===== src/rtl/ex_muldiv_unit.sv =====
// Iterative MULT/MULTU/DIV/DIVU unit for the EX stage: one shift-add or restoring
// shift-subtract step per cycle, results written to HI/LO after sign fixup.
module ex_muldiv_unit #(
  parameter int unsigned WIDTH = 32
) (
  input  logic             clk,
  input  logic             rst_n,
  input  logic             start,
  input  logic [1:0]       op,
  input  logic [WIDTH-1:0] ReadData1,
  input  logic [WIDTH-1:0] ReadData2,
  input  logic             flush,
  output logic             busy,
  output logic             stall,
  output logic             done,
  output logic [WIDTH-1:0] HI,
  output logic [WIDTH-1:0] LO
);

  localparam int unsigned CntW = (WIDTH > 1) ? $clog2(WIDTH) : 1;
  localparam logic [CntW-1:0] CntLast = CntW'(WIDTH - 1);

  typedef enum logic [1:0] {StIdle, StCalc, StDone} state_e;

  state_e           r_state, w_state_nxt;
  logic [CntW-1:0]  r_cnt;
  logic             r_div, r_neg_q, r_neg_r, r_div0;
  logic [WIDTH-1:0] r_a, r_acc, r_q, r_hi, r_lo;

  logic             w_busy, w_accept, w_last;
  logic             w_signed, w_sign1, w_sign2;
  logic [WIDTH-1:0] w_mag1, w_mag2;
  logic [WIDTH:0]   w_sum, w_shift, w_diff;
  logic [WIDTH-1:0] w_acc_nxt, w_q_nxt, w_hi_fix, w_lo_fix;
  logic [2*WIDTH-1:0] w_prod, w_prod_fix;

  // State register
  always_ff @(posedge clk or negedge rst_n) begin
    if (!rst_n) begin
      r_state <= StIdle;
    end else begin
      r_state <= w_state_nxt;
    end
  end

  assign w_last = (r_cnt == CntLast);

  // Next-state logic; flush overrides everything, including a same-cycle start
  always_comb begin
    w_state_nxt = r_state;
    if (flush) begin
      w_state_nxt = StIdle;
    end else begin
      case (r_state)
        StIdle:  if (start) w_state_nxt = StCalc;
        StCalc:  if (w_last) w_state_nxt = StDone;
        StDone:  w_state_nxt = start ? StCalc : StIdle;
        default: w_state_nxt = StIdle;
      endcase
    end
  end

  // Output logic
  always_comb begin
    w_busy = (r_state == StCalc);
    busy   = w_busy;
    done   = (r_state == StDone);
    stall  = w_busy | (start & ~w_busy);
  end

  assign w_accept = start & ~flush & (r_state != StCalc);

  // Operand conditioning: signed ops work on magnitudes, signs kept for fixup
  always_comb begin
    w_signed = ~op[0];
    w_sign1  = w_signed & ReadData1[WIDTH-1];
    w_sign2  = w_signed & ReadData2[WIDTH-1];
    w_mag1   = w_sign1 ? -ReadData1 : ReadData1;
    w_mag2   = w_sign2 ? -ReadData2 : ReadData2;
  end

  // One iteration step; r_q holds the multiplier / dividend and collects the result
  always_comb begin
    w_sum   = {1'b0, r_acc} + (r_q[0] ? {1'b0, r_a} : '0);
    w_shift = {r_acc, r_q[WIDTH-1]};
    w_diff  = w_shift - {1'b0, r_a};
    if (r_div) begin
      if (!w_diff[WIDTH]) begin
        w_acc_nxt = w_diff[WIDTH-1:0];
        w_q_nxt   = {r_q[WIDTH-2:0], 1'b1};
      end else begin
        w_acc_nxt = w_shift[WIDTH-1:0];
        w_q_nxt   = {r_q[WIDTH-2:0], 1'b0};
      end
    end else begin
      w_acc_nxt = w_sum[WIDTH:1];
      w_q_nxt   = {w_sum[0], r_q[WIDTH-1:1]};
    end
  end

  // Sign fixup of the final step; divide by zero forces an all-ones quotient
  always_comb begin
    w_prod     = {w_acc_nxt, w_q_nxt};
    w_prod_fix = r_neg_q ? -w_prod : w_prod;
    if (r_div) begin
      w_hi_fix = r_neg_r ? -w_acc_nxt : w_acc_nxt;
      w_lo_fix = r_div0 ? '1 : (r_neg_q ? -w_q_nxt : w_q_nxt);
    end else begin
      w_hi_fix = w_prod_fix[2*WIDTH-1:WIDTH];
      w_lo_fix = w_prod_fix[WIDTH-1:0];
    end
  end

  // Datapath registers
  always_ff @(posedge clk or negedge rst_n) begin
    if (!rst_n) begin
      r_cnt   <= '0;
      r_div   <= 1'b0;
      r_neg_q <= 1'b0;
      r_neg_r <= 1'b0;
      r_div0  <= 1'b0;
      r_a     <= '0;
      r_acc   <= '0;
      r_q     <= '0;
      r_hi    <= '0;
      r_lo    <= '0;
    end else if (w_accept) begin
      r_cnt   <= '0;
      r_div   <= op[1];
      r_neg_q <= w_sign1 ^ w_sign2;
      r_neg_r <= w_sign1;
      r_div0  <= op[1] & (ReadData2 == '0);
      r_a     <= op[1] ? w_mag2 : w_mag1;
      r_q     <= op[1] ? w_mag1 : w_mag2;
      r_acc   <= '0;
    end else if ((r_state == StCalc) && !flush) begin
      r_cnt <= r_cnt + CntW'(1);
      r_acc <= w_acc_nxt;
      r_q   <= w_q_nxt;
      if (w_last) begin
        r_hi <= w_hi_fix;
        r_lo <= w_lo_fix;
      end
    end
  end

  assign HI = r_hi;
  assign LO = r_lo;

endmodule

===== config.mk =====
export PLATFORM = asap7
export DESIGN_NAME = ex_muldiv_unit
export DESIGN_NICKNAME = d
export VERILOG_FILES = /design/src/rtl/ex_muldiv_unit.sv
export SDC_FILE = /design/constraint.sdc
export NUM_CORES = 1
export LEC_CHECK = 0
export BUFFER_PORTS_ARGS = -buffer_cell BUFx2_ASAP7_75t_R
export CORE_UTILIZATION = 55
export CORNER = WC
export CTS_CLUSTER_DIAMETER = 50
export DETAILED_ROUTE_END_ITERATION = 6
export PLACE_DENSITY = 0.75
export SLEW_MARGIN = 10
export SYNTH_ARGS = -nofsm -noshare
export SYNTH_HDL_FRONTEND = slang
export SYNTH_SLANG_ARGS = --single-unit

===== constraint.sdc =====
# times in ps, capacitances in fF
create_clock -name clk -period 2250 [get_ports clk]
set_clock_uncertainty 5 [all_clocks]
set_input_delay 337.5 -clock clk [delete_from_list [all_inputs] [get_ports clk]]
set_output_delay 337.5 -clock clk [all_outputs]
set_load 2 [all_outputs]

# After elaboration in Yosys (flattened, before gate mapping)
# Index checks and enable logic that the tools add are counted.
[totals]
word_cells = 70
out_inout_bits = 67
inputBits = 70
reg_bits = 171
[classes]
n_reduce_logical = 7
addsub = 8
eq_ne = 6
mux = 26
n_bitwise = 12
[ops]
columns = ["cell", "n"]
rows = [
  ["2-to-1 mux 32 bit", 17],
  ["negation 32 bit", 4],
  ["2-to-1 mux 64 bit", 1],
  ["negation 64 bit", 1],
  ["adder 32 x 32 -> 33 bit", 1],
  ["subtractor 33 x 32 -> 33 bit", 1],
  ["zero test 32 bit", 1],
  ["2-to-1 mux 5 bit", 2],
  ["bitwise AND 1 bit", 6],
  ["2-to-1 mux 2 bit", 3],
  ["one-hot mux 2 bit (3 select lines)", 1],
  ["adder 5 x 1 -> 5 bit (second input constant)", 1],
  ["== test 5 bit (second input constant)", 1],
  ["inverter 1 bit", 4],
  ["inequality test 3 x 2 -> 1 bit (second input constant)", 1],
  ["inequality test 3 bit (second input constant)", 1],
  ["AND reduction 3 bit", 1],
  ["== test 2 x 1 -> 1 bit (second input constant)", 1],
  ["== test 2 bit (second input constant)", 1],
  ["zero test 2 bit", 1],
  ["2-to-1 mux 1 bit", 2],
  ["inequality test 2 x 1 -> 1 bit (second input constant)", 1],
  ["AND reduction 2 bit", 1],
  ["nonzero test 2 bit", 1],
  ["other kinds (4)", 4],
]

# Logic depth before layout (Yosys ltp)
# Gate-level depths: netlist of the first run.
[logic_depth]
depth_word = 7
mapped_depth = 23
ltp_nobuf = 17

# Worst setup path after synthesis of the first run
# Ideal clock, no wire load.
[synth_path]
kind = "input -> register"
startpoint = "input ReadData1[4]"
endpoint = "register r_a[30]"
required_ps = 2210.9
setup_slack_ps = 990.1
arrival_time_ps = 1220.9
n_path_buf = 0
setup_time_ps = 34.1
stages = 14
path_cell_list = "OR5x2 OR4x2 OR4x2 OR5x2 OR5x2 OR4x2 OR3x1 OR3x1 OR3x1 OR2x2 OA21x2 XOR2x2 OA211x2 AO21x2"
[synth_between]
elab_chain_cells = 3
[synth_rtl]
columns = ["element", "line", "source"]
rows = [
  ["start: declaration", "10", "input logic [WIDTH-1:0] ReadData1,"],
  ["negation 32 bit", "78", "w_mag1 = w_sign1 ? -ReadData1 : ReadData1;"],
  ["2-to-1 mux 32 bit", "78", ""],
  ["2-to-1 mux 32 bit", "133", "r_a <= op[1] ? w_mag2 : w_mag1;"],
  ["end signal: assignment", "133", ""],
  ["end: declaration", "28", "logic [WIDTH-1:0] r_a, r_acc, r_q, r_hi, r_lo;"],
]
# Every way passes these cells.
# A chain may end at the register's enable or synchronous reset.

# Final worst setup path of the first run
[layout_path]
startpoint = "register r_a[0]"
endpoint = "register r_hi[18], in the netlist HI[18]"
[layout_between]
elab_chain_cells = 6
word_cells_on_any_way = 12
classes_between = "4 x add/sub; 8 x mux"
[layout_rtl]
columns = ["element", "line", "source"]
rows = [
  ["subtractor 33 x 32 -> 33 bit or 2-to-1 mux 32 bit (tied branches)", "86, 84", ""],
  ["2-to-1 mux 1 bit, or another cell as far along", "88", "if (!w_diff[WIDTH]) begin"],
  ["2-to-1 mux 32 bit", "87", "if (r_div) begin"],
  ["negation 64 bit or negation 32 bit (tied branches)", "104, 106", ""],
  ["2-to-1 mux 64 bit or 2-to-1 mux 32 bit (tied branches)", "104, 106", ""],
  ["2-to-1 mux 32 bit (*)", "105", "if (r_div) begin"],
  ["end signal: assignment", "141", "r_hi <= w_hi_fix;"],
  ["end: declaration", "28", ""],
]
# Every way passes the cells marked *; elsewhere a longest branch is shown, timed or not.

==> results by group, run 1 <==
GRT
  • Gr ovfl total: 0
  • M2 usage: 34.67%
  • Pin count of the biggest net entering global routing: 91
  • Global routing's busiest layer: M2
  • First-pass GRT wire length: 11520 um
  • Total GRT Usage: 14.80%
  • Number of global-route vias before repair: 20320
  • M4 Use GR: 5.307%
  • M3 usage: 29.10%

Placement
  • Routability cong.: 0.6373
  • Pre-CTS setup slack: 924.9 ps
  • IO buf count: 136
  • Hpwl dp: 5955 um

Drt
  • WL final: 7777 um
  • Post-route ant nets: 0
  • DRC errors left: 0
  • Initial DRC Count: 740
  • Vias/cell: 8.922
  • DR WL/cell: 2.907 um
  • Via count: 23870
  • Pre-Repair DR Iteration Count: 4

Layout
  • Fillcell total: 2724
  • Fin util: 59.55%
  • Area Growth Syn to Fin: 6.992%
  • FF+latch area: 64.82 um2
  • Ant. Diodes: 0
  • Share of layout cells above drive strength 1: 40.57%
  • Final nets: 2566
  • Area of the multi-input gates: 203.8 um2

Yosys
  • FF+latch count, synth: 171
  • Synth area leaders: DFFASRHQNx1, XNOR2x2, AO21x1
  • Syn Inst Count: 2329
  • Top_reg_cell synth: DFFASRHQNx1
  • YS warnings: 1
  • Sequential cell area fraction in the yosys report: 22.43%
  • Post-synth top cells: AO21x1, XNOR2x2, BUFx2
  • Post-synth top area cell: DFFASRHQNx1
  • Asr flop ratio synth: 100.0%
  • Mean post-synth cell area: 0.1241 um2
  • Cell Area, Synth: 289.0 um2
  • Distinct cell type count after synthesis: 43
  • Count leader, synth: AO21x1
  • Share of the synthesized area in the top cell type: 22.43%

Floorplan
  • Rows: 84
  • DIE WIDTH: 24.92 um
  • I/O Pins: 137
  • Starting density of the core: 55.66%
  • Core Footprint: 519.3 um2
  • Die area: 621.2 um2
  • Height of the chip: 24.92 um

Clock tree
  • Maximum root-to-sink buffer count: 2
  • TritonCTS Buffers: 17
  • CTS resizes: 0
  • Clk root buf: BUFx8
  • Clk slew on worst S/H paths: 24 ps
  • Postcts setup bufs: 0
  • H-Tree Depth: 4
  • CTS tree: done
  • Clk sink count: 171
  • Skew-Pair Late Insertion Delay: 124 ps
  • Hold Buf Count CTS: 0

Timing
  • Min Tclk post-route: 1313 ps
  • Final setup margin: 937.4 ps
  • Measured slew at the worst slew-check pin: 277.9 ps
  • Final setup violating endpoints: 0
  • Fin crit share: 58.34%
  • Relative slew slack: 13.15%
  • Final hold viol count: 0
  • Max Slew Vio Count: 0
  • Setup TNS: 0 ps
  • Fmax: 0.7618 GHz
  • RSZ-0062 raised after global routing: no

Setup path
  • Critical path required time: 2330 ps
  • Crit Path Category: flip-flop to flip-flop
  • CP Launch Type: flip-flop
  • CP Capture Type: flip-flop
  • Flop2flop setup slack: 937 ps
  • Max FO, Critical Path: 17
  • Reg2Reg Depth: 17
  • Critical path arrival: 1393 ps

Power
  • Pwr Density: 1729 mW/mm2
  • Power, Total: 534.5 uW
  • Max rail drop VDD: 657.0 uV
  • Static Leak: 3.286 uW

Outcome
  • Status: complete, no violations

Min path
  • Worst Hold Path Cells: 1
  • Hold Crit Class: flip-flop to flip-flop

Run
  • Number of max-cap violations: 0
sequential cells by signal, indices dropped and copies added, names as in the netlist:
signal / count
r_cnt: 5
r_state: 2
r_neg_q: 1
r_neg_r: 1
HI: 32
r_a: 32
r_div: 1
r_q: 32
r_acc: 32
LO: 32
r_div0: 1
worst max-delay path, cell delays in order, from the launching register on:
cell,delay [ps]
DFFASRHQNx1,135
INVx1,34
AND2x2,41
FAx1,57
OR2x2,55
AO221x1,46
AND4x1,90
OAI21x1,34
AOI211x1,132
OR3x1,142
AND2x2,90
AOI221x1,121
AND2x2,87
AND5x1,42
OA21x2,37
AO21x1,35
XOR2x2,51
OA21x2,30
cells in the final DEF (no fill, tap or decap), drive strengths merged, types with 31 or more instances in the layout:
cell type  instances
OAI21             37
AND3              84
NOR2              49
INV              169
DFFASRHQN        171
AOI21             57
OR2               89
NAND2            144
AO21             218
AO22              31
AND2             173
XNOR2            193
OA211             88
XOR2              47
TIEHI            171
OA21             152
BUF              175
AOI22             47
OR3               90
OR4               45
AND4              48
final cells by class:
| cell class | count | area share, % |
|---|---|---|
| Clock buffer | 17 | 1.716 |
| Clock inverter | 15 | 1.127 |
| Inverter | 161 | 2.291 |
| Multi-Input combinational cell | 1814 | 65.92 |
| Sequential cell | 171 | 20.96 |
| Tap cell | 168 | 1.584 |
| Tie cell | 171 | 2.419 |
| Timing Repair Buffer | 158 | 3.979 |
through the flow:
stage / cells / cell area, um2 / hold WS, ps
after floorplan: 2499 / 296.5 / 75.21
after global placement: 2639 / 299.7 / 78.23
after detailed placement: 2639 / 299.7 / 77.89
after CTS: 2671 / 308.5 / 78.89
after global routing: 2675 / 309.2 / 80.85
final: 2675 / 309.2 / 78.89
final timing paths:
check / start / endpoint
min reg2reg: LO[26]$_DFFE_PN0P_ / LO[26]$_DFFE_PN0P_
max: r_a[0]$_DFFE_PN0P_ / HI[18]$_DFFE_PN0P_
min in group asynchronous: rst_n / LO[20]$_DFFE_PN0P_
max in group asynchronous: rst_n / r_acc[7]$_DFFE_PN0P_
max reg2reg: r_a[0]$_DFFE_PN0P_ / HI[18]$_DFFE_PN0P_
min: LO[26]$_DFFE_PN0P_ / LO[26]$_DFFE_PN0P_
layer usage:
metal	vias up	wire (um)	share of wire (%)
M7	-	0	0
M6	0	3	0.039
M5	2	203	2.6
M4	175	1163	15
M3	2044	3740	48
M2	13180	2666	34
M1	8463	-	-
kinds of logic (layout without fill, tap and decap cells):
| logic type | after synthesis | count (layout) | share of synthesized area, % |
|---|---|---|---|
| and+or+nand+nor | 778 | 778 | 24.85 |
| adders and majority gates | 30 | 30 | 1.413 |
| buffers and inverters | 343 | 351 | 7.027 |
| AOI/OAI and AO/OA | 766 | 766 | 30.94 |
| xor gates and xnor gates | 240 | 240 | 13.32 |
| DFF | 171 | 171 | 22.43 |
| other | 1 | 171 | 0.01513 |
where the power goes:
group	total [uW]	switching (uW)	internal (uW)	leakage, uW
Combinational	345	171	172	2.71
Clock	84.0	38.7	45.1	0.158
Sequential	105	31.6	73.0	0.415
Note: power is estimated with default switching activity, not from simulation.
==> inputs of run 2 (changes only) <==
Settings changed: ABC_AREA set to 1, PLACE_DENSITY 0.75 to 0.78.
Clock period 2250 ps to 1081 ps, I/O delays scaled along.
==> run 2 against run 1 <==
Sequential power up 89%. Highest routed layer is now M7. Routed wire length increased by 9.4%. Total power rose to 2.7 times the previous value. Combinational power rose to 3.1 times the previous value. Hold slack lost 29 ps. Global-route usage grew 0.44 points. Critical path type unchanged. First-iteration DRC count fell by 36%. Maximum frequency is 26% higher.
==> results by group, run 2 <==
Setup path
  • Max FO, Critical Path: 11
  • Critical path's most frequent cell: OAI21x1
  • CP Capture Type: flip-flop
  • Max stage delay cell, worst path: DFFASRHQNx1
  • Crit Path Category: flip-flop to flip-flop
  • Critical path required time: 1161 ps
  • Flop2flop setup slack: 41 ps
  • CP Launch Type: flip-flop
  • Critical path arrival: 1120 ps
  • Largest stage delay, worst path: 110 ps
  • Crit path cell chain: INVx1 -> NOR2x1 -> FAx1 -> INVx1 -> NOR2x1 -> OAI21x1 -> OAI21x1 -> AOI21x1 -> OAI21x1 -> XOR2x2 -> BUFx6f -> AOI21x1 -> AOI21x1 -> NAND2x2 -> NOR2x2 -> OAI21x1 -> INVx2 -> OAI21x1 -> AOI21x1 -> INVx1 -> AOI21x1 -> OAI21x1 -> NAND2x1

Power
  • Pwr Density: 4280 mW/mm2
  • Internal power: 648.9 uW
  • Part of the power in combinational logic: 74.4%
  • Static Leak: 3.453 uW
  • Max rail drop VDD: 2143 uV
  • Power, Total: 1434 uW
  • Sw Share: 54.51%
  • Clk pwr share: 11.8%
  • Net load switching power: 781.9 uW
  • Sequential share of power: 13.8%

Layout
  • Share of layout cells above drive strength 1: 22.58%
  • Fillcell total: 3024
  • Ant. Diodes: 0
  • FF+latch area: 64.82 um2
  • Area Growth Syn to Fin: 7.176%
  • Final nets: 3009
  • Commonest cells after routing, fill and taps aside: INVx1, NOR2x1, NAND2x1
  • Area of the multi-input gates: 217.4 um2
  • Commonest non-fill, non-tap cell in the layout: INVx1

Timing
  • Relative slew slack: 9.424%
  • Setup TNS: 0 ps
  • Min Tclk post-route: 1040 ps
  • Fmax: 0.9614 GHz
  • RSZ-0062 raised after global routing: no
  • Final setup violating endpoints: 0
  • Fin crit share: 96.22%
  • Final hold viol count: 0
  • Measured slew at the worst slew-check pin: 289.8 ps
  • Max Slew Vio Count: 0

Yosys
  • Count leader, synth: INVx1
  • Cell Area, Synth: 312.7 um2
  • Distinct cell type count after synthesis: 45
  • Post-synth top area cell: DFFASRHQNx1
  • Share of the synthesized area in the top cell type: 20.73%
  • Compound-Gate Fraction of Synth Area: 29.90%
  • Simple-Gate Fraction of Synth Area: 29.94%
  • YS warnings: 1
  • Syn Inst Count: 2725
  • Synth area leaders: DFFASRHQNx1, NOR2x1, NAND2x1
  • Sequential cell area fraction in the yosys report: 20.73%
  • Main combinational cell family by area after synthesis: simple AND/OR/NAND/NOR gates
  • Asr flop ratio synth: 100.0%
  • FF+latch count, synth: 171
  • Xor/xnor cell area share of the yosys netlist: 9.554%
  • Post-synth top cells: INVx1, NOR2x1, NAND2x1
  • Post-synthesis adder-cell area fraction: 0.1306%
  • Top_reg_cell synth: DFFASRHQNx1
  • Mean post-synth cell area: 0.1148 um2

Floorplan
  • DIE WIDTH: 25.84 um
  • Rows: 88
  • Starting density of the core: 55.26%
  • Height of the chip: 25.84 um
  • Die area: 667.9 um2
  • I/O Pins: 137
  • Core Footprint: 565.8 um2

Clock tree
  • Clk sink count: 171
  • Skew-Pair Late Insertion Delay: 125 ps
  • TritonCTS Buffers: 17
  • Hold Buf Count CTS: 0
  • Clk root buf: BUFx8
  • Maximum root-to-sink buffer count: 2
  • Postcts setup bufs: 0
  • H-Tree Depth: 4
  • CTS tree: done
  • Clk slew on worst S/H paths: 22 ps

Placement
  • IO buf count: 136
  • Hpwl dp: 7089 um
  • Routability cong.: 0.6591

Drt
  • Via count: 25040
  • Post-route ant nets: 0
  • Vias/cell: 8.012
  • Pre-Repair DR Iteration Count: 4
  • WL final: 8505 um
  • DR WL/cell: 2.721 um
  • Initial DRC Count: 471
  • DRC errors left: 0

GRT
  • M2 usage: 33.89%
  • Number of global-route vias before repair: 22360
  • M4 Use GR: 4.021%
  • Total GRT Usage: 15.24%
  • M3 usage: 32.07%
  • Gr ovfl total: 0
  • Global routing's busiest layer: M2
  • First-pass GRT wire length: 12710 um
  • Pin count of the biggest net entering global routing: 73

Run
  • Number of max-cap violations: 0

Min path
  • Hold Crit Class: primary input to asynchronous set/reset pin

Outcome
  • Status: complete, no violations
run 2: cell types whose count changed after synthesis, moves of 158 or more:
cell and change:
AOI21x1 +180, OAI21x1 +167, XNOR2x2 -158, NOR2x1 +286, NAND2x1 +184, INVx1 +230
run 2: through the flow:
stage / area [um2] / instances / utilization (%) / setup WS, ps / hold WS [ps]
floorplan: 320.1 / 2895 / - / 190.6 / 73.54
global placement: 326.3 / 3094 / 57.67 / 79.59 / 78.44
detailed placement: 326.3 / 3094 / 57.67 / 53.02 / 78.90
CTS: 335.1 / 3126 / 59.23 / 46.27 / 48.70
global route: 335.1 / 3126 / 59.23 / 6.208 / 46.40
finish: 335.1 / 3126 / 59.23 / 40.85 / 49.80
run 2: metal layers:
| metal | wire length [um] | vias to the layer above | share of wire (%) |
|---|---|---|---|
| M5 | 307 | 4 | 3.6 |
| M6 | 2 | 2 | 0.024 |
| M7 | 6 | - | 0.071 |
| M4 | 1106 | 199 | 13 |
| M1 | - | 9084 | - |
| M3 | 4304 | 2090 | 51 |
| M2 | 2778 | 13670 | 33 |
run 2: repair_timing:
item | 4_1_cts | 5_1_grt
endpoints found under the hold margin | 0 | 0
endpoints found under the setup margin | 0 | 1
gates resized for setup | 0 | 1
run 2: area by class of cell:
| class | count | area share, % |
|---|---|---|
| timing repair buffer | 171 | 3.989 |
| clock inverter | 14 | 0.9876 |
| multi-input combinational | 1999 | 64.87 |
| inverter | 406 | 5.412 |
| clock buffer | 18 | 1.636 |
| tie | 171 | 2.232 |
| tap | 176 | 1.531 |
| sequential | 171 | 19.34 |
run 2: power by group through the flow:
stage               Clock (uW)  Combinational [uW]  Sequential, uW
detailed placement           0                1050             199
global placement             0                1040             198
floorplan                    0                 941             183
CTS                        170                1050             196
finish                     170                1070             198
global route               176                1100             198
run 2: logic make-up after synthesis:
| kind of cell | Yosys count |
|---|---|
| other | 1 |
| AND/OR/NAND/NOR | 986 |
| XOR/XNOR | 186 |
| buffers and inverters | 554 |
| flip-flops | 171 |
| adder cells (fa/ha/maj) | 2 |
| AO/OA/AOI/OAI | 825 |
run 2: worst max-delay path: cells and delay by family (launching register included):
| family | cells | cell delay, ps |
|---|---|---|
| simple gates | 5 | 161 |
| xor+xnor | 1 | 71 |
| buf+inv | 5 | 187 |
| fa+ha+maj | 1 | 65 |
| compound gates | 11 | 395 |
| flops | 1 | 110 |
run 2: worst paths after layout:
kind                                startpoint  cells after the start               endpoint
max in group asynchronous                rst_n                      2  r_acc[21]$_DFFE_PN0P_
min                                      rst_n                      1      LO[6]$_DFFE_PN0P_
min reg2reg                 LO[26]$_DFFE_PN0P_                      1     LO[26]$_DFFE_PN0P_
min in group clk            LO[26]$_DFFE_PN0P_                      1     LO[26]$_DFFE_PN0P_
max reg2reg                r_q[31]$_DFFE_PN0P_                     23     HI[28]$_DFFE_PN0P_
max                        r_q[31]$_DFFE_PN0P_                     23     HI[28]$_DFFE_PN0P_
